`src/rtl/tweet_pkg.sv`:
```
// Shared types and constants for the tweetboard message-RAM scheduler.
package tweet_pkg;

    typedef enum logic [2:0] {
        IDLE,
        CLR,
        WR,
        RD,
        RDW
    } state_t;

    localparam int               VALID_BIT  = 15;
    localparam logic [7:0]       BS_CHAR    = 8'h08;
    localparam int               WORD_W     = 16;
    localparam logic [WORD_W-1:0] EMPTY_WORD = '0;

    function automatic logic [WORD_W-1:0] char_word(input logic [7:0] c);
        return {1'b1, 7'b0, c};
    endfunction

    function automatic logic is_bs_char(input logic [7:0] c);
        return c == BS_CHAR;
    endfunction

endpackage

```
`src/rtl/ram_sweep.sv`:
```
// Address counter for the RAM clear sweep; o_next_addr is the word written after the current one.
module ram_sweep #(
    parameter int DEPTH = 256
) (
    input  logic       sysclk,
    input  logic       reset,
    input  logic       i_start,
    input  logic       i_step,
    output logic [7:0] o_next_addr,
    output logic       o_done
);

    logic [7:0] r_cnt;

    always_ff @(posedge sysclk) begin
        if (reset) begin
            r_cnt <= 8'd0;
        end else if (i_start) begin
            r_cnt <= 8'd0;
        end else if (i_step) begin
            r_cnt <= r_cnt + 8'd1;
        end
    end

    assign o_next_addr = r_cnt + 8'd1;
    assign o_done      = (r_cnt == 8'(DEPTH - 1));

endmodule

```
`src/rtl/tweet_ram_sched.sv`:
```
// Arbiter/sequencer sharing the single-port message RAM between clear, write and playback.
// Optional feature: define TWEET_BACKSPACE_EN to treat 8'h08 as a backspace.
module tweet_ram_sched
    import tweet_pkg::*;
#(
    parameter int MAX_LEN   = 160,
    parameter int CLR_DEPTH = 256
) (
    input  logic              sysclk,
    input  logic              reset,
    input  logic              clear_req,
    input  logic              wr_req,
    input  logic [7:0]        wr_data,
    input  logic              rd_start,
    input  logic              rd_req,
    input  logic [WORD_W-1:0] ram_data_out,
    output logic              ram_write,
    output logic [7:0]        ram_addr,
    output logic [WORD_W-1:0] ram_data_in,
    output logic              wr_ack,
    output logic              wr_drop,
    output logic              rd_ack,
    output logic              rd_valid,
    output logic              rd_end,
    output logic [7:0]        rd_data,
    output logic              busy,
    output logic [7:0]        count
);

    localparam logic [7:0] MAX_W = 8'(MAX_LEN);

    state_t            r_state, w_state_nxt;
    logic [7:0]        r_wp, r_rp;
    logic              r_clr_pend;
    logic              r_ram_write, w_ram_write_nxt;
    logic [7:0]        r_ram_addr, w_ram_addr_nxt;
    logic [WORD_W-1:0] r_ram_data_in, w_ram_data_nxt;
    logic              w_clr_any, w_is_bs, w_has_room, w_rd_hit;
    logic              w_sweep_start, w_sweep_step, w_sweep_done;
    logic [7:0]        w_sweep_next;
    logic              w_unused_data;

`ifdef TWEET_BACKSPACE_EN
    assign w_is_bs = is_bs_char(wr_data);
`else
    assign w_is_bs = 1'b0;
`endif

    assign w_clr_any     = r_clr_pend | clear_req;
    assign w_has_room    = (r_wp < MAX_W);
    assign w_rd_hit      = ram_data_out[VALID_BIT];
    assign w_unused_data = ^ram_data_out[14:8];

    ram_sweep #(.DEPTH(CLR_DEPTH)) u_sweep (
        .sysclk      (sysclk),
        .reset       (reset),
        .i_start     (w_sweep_start),
        .i_step      (w_sweep_step),
        .o_next_addr (w_sweep_next),
        .o_done      (w_sweep_done)
    );

    always_comb begin
        w_state_nxt     = r_state;
        w_ram_write_nxt = 1'b0;
        w_ram_addr_nxt  = r_ram_addr;
        w_ram_data_nxt  = r_ram_data_in;
        w_sweep_start   = 1'b0;
        w_sweep_step    = 1'b0;
        wr_ack          = 1'b0;
        wr_drop         = 1'b0;
        rd_ack          = 1'b0;
        rd_valid        = 1'b0;
        rd_end          = 1'b0;
        rd_data         = 8'd0;
        case (r_state)
            IDLE: begin
                if (w_clr_any) begin
                    w_state_nxt     = CLR;
                    w_sweep_start   = 1'b1;
                    w_ram_write_nxt = 1'b1;
                    w_ram_addr_nxt  = 8'd0;
                    w_ram_data_nxt  = EMPTY_WORD;
                end else if (wr_req) begin
                    w_state_nxt = WR;
                    if (w_is_bs) begin
                        if (r_wp != 8'd0) begin
                            w_ram_write_nxt = 1'b1;
                            w_ram_addr_nxt  = r_wp - 8'd1;
                            w_ram_data_nxt  = EMPTY_WORD;
                        end
                    end else if (w_has_room) begin
                        w_ram_write_nxt = 1'b1;
                        w_ram_addr_nxt  = r_wp;
                        w_ram_data_nxt  = char_word(wr_data);
                    end
                end else if (rd_req) begin
                    w_state_nxt    = RD;
                    w_ram_addr_nxt = r_rp;
                end
            end
            CLR: begin
                w_sweep_step = 1'b1;
                if (w_sweep_done) begin
                    w_state_nxt = IDLE;
                end else begin
                    w_ram_write_nxt = 1'b1;
                    w_ram_addr_nxt  = w_sweep_next;
                    w_ram_data_nxt  = EMPTY_WORD;
                end
            end
            WR: begin
                w_state_nxt = IDLE;
                wr_ack      = w_is_bs | w_has_room;
                wr_drop     = ~(w_is_bs | w_has_room);
            end
            RD: begin
                if (r_rp == MAX_W) begin
                    w_state_nxt = IDLE;
                    rd_ack      = 1'b1;
                    rd_end      = 1'b1;
                end else begin
                    w_state_nxt = RDW;
                end
            end
            RDW: begin
                w_state_nxt = IDLE;
                rd_ack      = 1'b1;
                if (w_rd_hit) begin
                    rd_valid = 1'b1;
                    rd_data  = ram_data_out[7:0];
                end else begin
                    rd_end = 1'b1;
                end
            end
            default: w_state_nxt = IDLE;
        endcase
        // A reset cycle aborts the operation in flight, so no handshake may escape it.
        if (reset) begin
            wr_ack   = 1'b0;
            wr_drop  = 1'b0;
            rd_ack   = 1'b0;
            rd_valid = 1'b0;
            rd_end   = 1'b0;
        end
    end

    always_ff @(posedge sysclk) begin
        if (reset) begin
            r_state       <= IDLE;
            r_wp          <= 8'd0;
            r_rp          <= 8'd0;
            r_clr_pend    <= 1'b1;
            r_ram_write   <= 1'b0;
            r_ram_addr    <= 8'd0;
            r_ram_data_in <= '0;
        end else begin
            r_state       <= w_state_nxt;
            r_ram_write   <= w_ram_write_nxt;
            r_ram_addr    <= w_ram_addr_nxt;
            r_ram_data_in <= w_ram_data_nxt;

            // Pending stays set through the sweep so requests arriving mid-sweep are absorbed.
            if (r_state == CLR) begin
                if (w_sweep_done) begin
                    r_clr_pend <= 1'b0;
                end
            end else if (clear_req) begin
                r_clr_pend <= 1'b1;
            end

            if (r_state == CLR) begin
                if (w_sweep_done) begin
                    r_wp <= 8'd0;
                end
            end else if (r_state == WR) begin
                if (w_is_bs) begin
                    if (r_wp != 8'd0) begin
                        r_wp <= r_wp - 8'd1;
                    end
                end else if (w_has_room) begin
                    r_wp <= r_wp + 8'd1;
                end
            end

            if (r_state == CLR) begin
                if (w_sweep_done) begin
                    r_rp <= 8'd0;
                end
            end else if (rd_start) begin
                r_rp <= 8'd0;
            end else if (r_state == RDW && w_rd_hit) begin
                r_rp <= r_rp + 8'd1;
            end
        end
    end

    assign ram_write   = r_ram_write;
    assign ram_addr    = r_ram_addr;
    assign ram_data_in = r_ram_data_in;
    assign busy        = r_clr_pend;
    assign count       = r_wp;

endmodule

```
`config.mk`:
```
export PLATFORM = ihp-sg13g2
export DESIGN_NAME = tweet_ram_sched
export DESIGN_NICKNAME = d
export VERILOG_FILES = /design/src/rtl/tweet_pkg.sv /design/src/rtl/ram_sweep.sv /design/src/rtl/tweet_ram_sched.sv
export SDC_FILE = /design/constraint.sdc
export NUM_CORES = 1
export LEC_CHECK = 0
export BUFFER_PORTS_ARGS = -buffer_cell sg13g2_buf_2
export CORE_ASPECT_RATIO = 1.2
export CORE_UTILIZATION = 50
export CTS_CLUSTER_SIZE = 7
export DETAILED_ROUTE_END_ITERATION = 10
export PLACE_DENSITY = 0.76
export SETUP_SLACK_MARGIN = 0.02
export SYNTH_ARGS = -nofsm -noshare
export SYNTH_HDL_FRONTEND = slang
export SYNTH_HIERARCHICAL = 1
export SYNTH_SLANG_ARGS = --single-unit
```
`constraint.sdc`:
```
create_clock -name sysclk -period 2.7 [get_ports sysclk]
set_clock_uncertainty 0.15 [all_clocks]
set_input_delay 0.54 -clock sysclk [delete_from_list [all_inputs] [get_ports sysclk]]
set_output_delay 0.54 -clock sysclk [all_outputs]
set_load 0.03 [all_outputs]
```
==> results.md, run 1 <==
* Outcome: complete, no violations
* FF-to-FF Start: u_sweep/r_cnt[4]
* Post-Syn Instances at 334
* Final hold vios at 0
* Commonest non-fill, non-tap cells in the layout: 62 x buf_2, 46 x dfrbpq_1, 46 x tiehi
* CP Cell Sequence: nand4_1 -> nor3_2 -> and2_1 -> nor2b_1 -> nand2_1 -> nand2_1 -> a21o_1 -> nor2_1
* CTS buffer count at 9
* Total track usage at 7.46%
* Critical Setup Path Class: reg -> reg
* Max-cap violations at 0
* CP max-delay cell: nand4_1
* PostCTS Resize Cnt at 0
* Cts hold-fix bufs at 0
* Sink Count at 46
* FF-to-FF setup slack at 610 ps
* Worst r2r path cells at 8
* Pre-CTS setup slack at 651 ps
* Residual DRC count at 0
* Hold Path Class: reg -> reg
* Sequential area share after synthesis at 43.5%
* # IOs at 77
* CP max FO at 8
* Leading cell type in the layout, fill and taps excluded: buf_2
* Vias in the first global route at 2545
* Routed Wire Length at 9630 um
* Period minus WS final at 2090 ps
* Post-synth cell types at 35
* Clk slew on worst S/H paths at 50 ps
* RSZ-0062 raised after global routing: false
* Period Utilization, post-route at 77.3%
* Tap cells at 0
* Global-route wire length before repair at 15700 um
* Total gr overflow at 0
* DR WL/cell at 21.2 um
* #FFs+latches synth at 46
* Routed vias/inst at 5.45
* Fin. max-slew vios at 0
* Final net count at 485
* Netlist Area Pre-Place at 5180 um^2
* Min-delay src: ram_data_in[4]
* DRT Pass-1 Iters at 4
* Startpoint types: register
* # Post-CTS Setup Buffers at 0
* Mean Syn Cell Area at 15.5 um^2
* CP max stage delay at 330 ps
* Slew HR at 86.4%
* Number of diodes at 0
* Die width at 128 um
* Rows at 29
* Worst setup EP type: register
* Worst Tran Pin Value at 341 ps
* DRT antenna net count at 0
* Fin Setup TNS at 0 ps
* DP HPWL at 7900 um
* Multi-input gate area at 2510 um^2
* Critical Path AT at 2050 ps
* DR vias at 2481
* Maximum clock insertion buffer count at 2
* Largest net degree at the start of global routing at 9
* Most used DFF post-synth: dfrbpq_1
* Layout cell share with drive strength beyond 1 at 19.3%
* Placer's final routability congestion estimate at 0.484
* Root buf cell: buf_4
* Drt initial violations at 123
* Pins over their fanout limit at 0
* Hold Path Depth at 2
* Worst EP required at 2660 ps
* Setup ws final at 613 ps
* Area Growth Syn to Fin at 17.6%
* RR Endpoint: r_rp[3]
* PwrDens at 208 nW/um^2
* CTS tree: built
* DIE AREA at 18700 um^2
* H-tree depth at 3
* Hold endpoint: ram_data_in[4]
* Endpoints failing setup at 0
* Initial antenna violation count at 0
* Register area at 2250 um^2
* Yosys Warn Count at 4
* Clk Latency, worst-skew pair at 230 ps
* Core Box Area at 10200 um^2
* CP dominant cell by count: nand2_1
* Leak Pwr at 272 nW
* Fmax at 479 MHz
* Fillers at 587
* Die height at 147 um
* Worst vdd ir at 1570 uV
* Initial core utilization at 51.0%
* Port Buf Inserts at 62
-- cells by family (layout without fill, tap and decap cells) --
group	Yosys count	after routing	synth area share, %
mux	4	4	1.40
other cells	3	53	0.420
xor+xnor	22	22	6.16
flops	46	46	43.5
simple gates	160	160	29.0
buf+inv	38	109	7.67
compound gates	61	61	11.9
-- critical path: cells and delay by family (launching register included) --
family          cells  cell delay [ps]
compound gates      1              200
flops               1              250
simple gates        7             1370
-- power breakdown --
group          switching, mW  total [mW]  internal, mW
clock                  0.146       0.271         0.125
sequential           0.00189       0.923         0.921
combinational         0.0518      0.0746        0.0228
total                  0.199        1.27          1.07
-- through the flow --
stage / std cells / hold WS, ps / instance area (um^2) / total power [mW] / utilization [%]
2_1_floorplan: 384 / 159 / 5540 / 0.993 / -
3_3_place_gp: 444 / 124 / 5950 / 1.01 / 58.6
3_5_place_dp: 444 / 133 / 5950 / 1.01 / 58.6
4_1_cts: 455 / 146 / 6090 / 1.28 / 60.0
5_1_grt: 455 / 154 / 6090 / 1.32 / 60.0
6_report: 455 / 139 / 6090 / 1.27 / 60.0
-- synth_stat cells, types with 10 or more instances --
library cell  count  area, um^2
dfrbpq_1         46        2250
xnor2_1          15         218
nor2b_1          16         145
nand2_1          26         189
inv_1            10        54.4
nand3_1          19         172
buf_1            18         131
o21ai_1          16         145
nor3_2           11         180
and2_1           16         145
a21oi_1          30         272
nor2_1           32         232
-- worst max path at each step --
stage / from / to / slack [ps]
floorplan: reset / rd_ack / 870
global placement: u_sweep/r_cnt[4] / r_rp[3] / 680
detailed placement: u_sweep/r_cnt[4] / r_rp[3] / 650
CTS: u_sweep/r_cnt[4] / r_rp[3] / 640
global route: u_sweep/r_cnt[4] / r_rp[3] / 410
finish: u_sweep/r_cnt[4] / r_rp[3] / 610
-- sequential cells by signal (all words and copies together) (netlist names) --
name / flops
busy: 1
count: 8
ram_write: 1
ram_addr: 8
ram_data_in: 9
r_rp: 8
u_sweep/r_cnt: 8
r_state: 3
-- routing by layer --
layer	global-route usage [%]	up-vias	wire length, um
Metal4	0	0	224
Metal2	20.7	1060	5800
Metal3	10.2	51	3610
Metal5	0	-	0
Metal1	-	1370	-
-- area by class of cell --
cell class / instances / area share (%)
Clock buffer: 9 / 2.14
Sequential cell: 46 / 37.0
Inverter: 11 / 1.01
Timing Repair Buffer: 87 / 12.2
Clock inverter: 2 / 0.179
Tie cell: 53 / 6.31
Multi-Input combinational cell: 247 / 41.2
Note: power is estimated with default switching activity, not from simulation.
==> run 2, diff against run 1 <==
--- a/config.mk
+++ b/config.mk
@@ -7,10 +7,10 @@
 export LEC_CHECK = 0
 export BUFFER_PORTS_ARGS = -buffer_cell sg13g2_buf_2
 export CORE_ASPECT_RATIO = 1.2
-export CORE_UTILIZATION = 50
+export CORE_UTILIZATION = 49
 export CTS_CLUSTER_SIZE = 7
 export DETAILED_ROUTE_END_ITERATION = 10
-export PLACE_DENSITY = 0.76
+export PLACE_DENSITY = 0.77
 export SETUP_SLACK_MARGIN = 0.02
 export SYNTH_ARGS = -nofsm -noshare
 export SYNTH_HDL_FRONTEND = slang
==> constraint.sdc (replaced) <==
create_clock -name sysclk -period 1.69 [get_ports sysclk]
set_clock_uncertainty 0.15 [all_clocks]
set_input_delay 0.338 -clock sysclk [delete_from_list [all_inputs] [get_ports sysclk]]
set_output_delay 0.338 -clock sysclk [all_outputs]
set_load 0.03 [all_outputs]
==> results.md, run 2 (synthesis gave the netlist of run 1 again) <==
* DR vias at 2640
* DR WL/cell at 22.1 um
* Wl on Metal2 at 6410 um
* Total track usage at 7.97%
* Worst setup EP type: output pin
* Setup ws final at -42.0 ps
* Fin. max-slew vios at 0
* Critical Setup Path Class: reg -> out
* Initial antenna violation count at 0
* CP max-delay cell: dfrbpq_1
* Final net count at 516
* CP max FO at 2
* Placed instance count at 455
* Residual DRC count at 0
* Final Instance Area at 6420 um^2
* RSZ-0062 raised after global routing: true
* H-tree depth at 3
* FF-to-FF Start: r_rp[7]
* DIE AREA at 19000 um^2
* Worst Tran Pin Value at 285 ps
* Violated checks: setup timing
* CTS buffer count at 9
* Port Buf Inserts at 62
* Clk Latency, worst-skew pair at 230 ps
* PwrDens at 319 nW/um^2
* Period minus WS final at 1730 ps
* Fin cells at 486
* Crit path from: r_rp[7]
* Outcome: finished with violations
* Largest net degree at the start of global routing at 9
* Leak Pwr at 263 nW
* Vias in the first global route at 2727
* Sink Count at 46
* DRT antenna net count at 0
* Period Utilization, post-route at 102%
* Clk slew on worst S/H paths at 50 ps
* Pins over their fanout limit at 0
* Fin Setup TNS at -80.1 ps
* Drt initial violations at 233
* Rows at 29
* Startpoint types: register
* Hold Path Class: in -> reg
* Die width at 129 um
* Commonest non-fill, non-tap cells in the layout: 67 x buf_2, 47 x buf_1, 46 x tiehi
* Metal3 routed WL at 4050 um
* Slew HR at 88.6%
* Worst vdd ir at 3290 uV
* Cts hold-fix bufs at 0
* CTS tree: built
* Maximum clock insertion buffer count at 2
* Max FFs per register at 9
* Endpoints failing setup at 2
* Placer's final routability congestion estimate at 0.472
* CP Cell Sequence: inv_2 -> or4_1 -> nor4_2 -> buf_1 -> nand3_1 -> a21oi_1 -> buf_2
* Final core occ at 62.6%
* Number of diodes at 0
* Leading cell type in the layout, fill and taps excluded: buf_2
* Min-delay src: wr_data[0]
* Highest metal used: Metal5
* Tot Pwr at 2.05 mW
* Final hold vios at 0
* Max-cap violations at 0
* DP Area at 6070 um^2
* Fmax at 577 MHz
* # IOs at 77
* Area Growth Syn to Fin at 23.9%
* Metal4 wire len at 265 um
* Worst EP required at 1200 ps
* Core Box Area at 10300 um^2
* Layout cell share with drive strength beyond 1 at 22.8%
* Root buf cell: buf_4
* Routed vias/inst at 5.43
* CP max stage delay at 190 ps
* Initial core utilization at 50.5%
* DP HPWL at 8470 um
* DRT Pass-1 Iters at 4
* Routed Wire Length at 10700 um
* Total gr overflow at 0
* Die height at 148 um
* Tap cells at 0
* Global-route wire length before repair at 17400 um
* Critical Path AT at 1240 ps
==> run 2: cell count changes in the layout (fill, tap and decap cells not counted), sizes merged <==
cell / change
buf: +31
==> run 2: worst max-delay path: cells and delay by family (launching register included) <==
kind            cells  cell delay (ps)
simple gates        3              450
buf+inv             3              260
compound gates      1              100
flops               1              190
==> run 2: what timing repair did <==
action / 4_1_cts / 5_1_grt
setup endpoints to repair: 2 / 34
resized for setup: 3 / 15
pin swaps: 5 / 8
setup buffers: 15 / 6
==> run 2: final cells by class <==
cell class,count,area (um^2)
fillers,566,3840
flip-flops and latches,46,2260
tie cells,53,385
multi-input cells,247,2550
inverters,11,63.5
clock inverters,2,10.9
repair buffers,118,1030
clock buffers,9,131
==> run 2: routing by layer <==
| layer | vias to the layer above | global-route usage (%) |
|---|---|---|
| Metal1 | 1419 | - |
| Metal2 | 1152 | 21.9 |
| Metal3 | 67 | 10.9 |
| Metal4 | 2 | 0.169 |
| Metal5 | - | 0 |
==> run 2: worst paths after layout <==
check,to,slack (ps),cells after the start
max,rd_end,-40,7
min,ram_data_in[0],130,3
max reg2reg,r_state[2],10,16
min reg2reg,ram_data_in[0],140,2
==> run 2: through the flow <==
step           worst slack (ps)  hold WS [ps]
6_report                  -42.0           130
5_1_grt                    -181           107
4_1_cts                    16.0           114
3_5_place_dp               54.5           129
3_3_place_gp               77.4           126
2_1_floorplan              37.2           159
==> run 2: report_power, final <==
| group | switching (mW) | internal (mW) |
|---|---|---|
| logic | 0.0874 | 0.0436 |
| registers | 0.00411 | 1.47 |
| clock network | 0.240 | 0.199 |
==> run 3, diff against run 2 <==
--- a/config.mk
+++ b/config.mk
@@ -7,6 +7,7 @@
 export LEC_CHECK = 0
 export BUFFER_PORTS_ARGS = -buffer_cell sg13g2_buf_2
 export CORE_ASPECT_RATIO = 1.2
+export CORE_MARGIN = 22
 export CORE_UTILIZATION = 49
 export CTS_CLUSTER_SIZE = 7
 export DETAILED_ROUTE_END_ITERATION = 10
==> results.md, run 3 (synthesis gave the netlist of run 1 again) <==
* Outcome: finished with violations
* Violated checks: setup timing
* Residual DRC count at 0
* H-tree depth at 3
* CTS tree: built
* Global-route wire length before repair at 16700 um
* CTS buffer count at 9
* Worst setup EP type: output pin
* Cts hold-fix bufs at 0
* Fin. max-slew vios at 0
* Layout cell share with drive strength beyond 1 at 23.0%
* DR WL/cell at 22.6 um
* Initial core utilization at 50.5%
* Largest net degree at the start of global routing at 9
* Wl on Metal2 at 6420 um
* Rows at 29
* Endpoints failing setup at 2
* Fin Setup TNS at -7.79 ps
* DP HPWL at 8660 um
* Max FFs per register at 9
* Routed Wire Length at 10900 um
* RSZ-0062 raised after global routing: true
* Critical Path AT at 1210 ps
* Worst EP required at 1200 ps
* PwrDens at 320 nW/um^2
* Total track usage at 6.86%
* Worst vdd ir at 2560 uV
* Fillers at 565
* CP Cell Sequence: inv_2 -> or4_1 -> nor4_2 -> buf_1 -> nand3_1 -> a21oi_1 -> buf_2
* Fmax at 590 MHz
* Worst Tran Pin Value at 280 ps
* DR vias at 2643
* Final hold vios at 0
* Placed instance count at 456
* Core Box Area at 10300 um^2
* Period Utilization, post-route at 100%
* Tap cells at 0
* Startpoint types: register
* CP max FO at 2
* Pins over their fanout limit at 0
* Critical Setup Path Class: reg -> out
* Drt initial violations at 190
* Leak Pwr at 267 nW
* DRT antenna net count at 0
* Fin cells at 482
* Initial antenna violation count at 0
* Die height at 157 um
* Number of diodes at 0
* Slew HR at 88.8%
* Period minus WS final at 1690 ps
* Clk slew on worst S/H paths at 50 ps
* Register area at 2260 um^2
* Sink Count at 46
* Leading cell type in the layout, fill and taps excluded: buf_2
* DP Area at 6070 um^2
* Hold Path Class: in -> reg
* Total gr overflow at 0
* Clk Latency, worst-skew pair at 230 ps
* Commonest non-fill, non-tap cells in the layout: 72 x buf_2, 46 x tiehi, 44 x dfrbpq_1
* Die width at 138 um
* Port Buf Inserts at 62
* DRT Pass-1 Iters at 4
* Metal4 wire len at 312 um
* CP max-delay cell: dfrbpq_1
* Multi-input gate area at 2550 um^2
* Pre-CTS setup slack at 47.1 ps
* # IOs at 77
* Final net count at 512
* WHS at 128 ps
* Tot Pwr at 2.04 mW
* Final Instance Area at 6380 um^2
* Metal3 routed WL at 4170 um
* Root buf cell: buf_4
* Area Growth Syn to Fin at 23.1%
* Max-cap violations at 0
* Maximum clock insertion buffer count at 2
* Routed vias/inst at 5.48
* Setup ws final at -4.40 ps
* CP max stage delay at 200 ps
* Final core occ at 62.2%
* Vias in the first global route at 2561
* DIE AREA at 21600 um^2
* Placer's final routability congestion estimate at 0.516
-- run 3: cell types whose count changed in the layout (fill, tap and decap cells not counted), sizes merged --
cell / previous run / this run
buf: 127 / 123
-- run 3: final cells by class --
type | count | share of cell area [%]
Multi-Input combinational cell | 247 | 40.0
Sequential cell | 46 | 35.4
Timing Repair Buffer | 114 | 15.4
Tie cell | 53 | 6.03
Clock buffer | 9 | 2.05
Inverter | 11 | 0.995
Clock inverter | 2 | 0.171
-- run 3: where the power goes --
group / total [mW] / switching (mW) / internal, mW
Sequential: 1.48 / 0.00385 / 1.47
Clock: 0.436 / 0.236 / 0.199
Combinational: 0.129 / 0.0866 / 0.0423
Total: 2.04 / 0.326 / 1.71
-- run 3: final timing paths --
check                      start             end  slack [ps]  cells past startpoint
setup reg to reg         r_rp[7]      r_state[2]          80                     15
hold reg to reg   ram_data_in[7]  ram_data_in[7]         140                      2
setup / recovery         r_rp[7]          rd_ack          -4                      7
hold / removal        wr_data[1]  ram_data_in[1]         130                      3
-- run 3: critical path: cells and delay by family, from the launching register on --
family                 cells  cell delay, ps
flip-flops                 1             200
AND/OR/NAND/NOR            3             410
buffers and inverters      3             280
AO/OA/AOI/OAI              1              90
-- run 3: per-layer routing --
layer | vias to the layer above | GRT usage [%] | share of wire (%)
Metal1 | 1414 | - | -
Metal2 | 1163 | 19.8 | 59
Metal3 | 66 | 9.22 | 38
Metal4 | 0 | 0 | 2.9
Metal5 | - | 0 | 0
-- run 3: timing repair --
action / CTS / global route
setup endpoints to repair: 3 / 31
resized for setup: 3 / 15
pin swaps: 5 / 4
setup buffers: 15 / 2
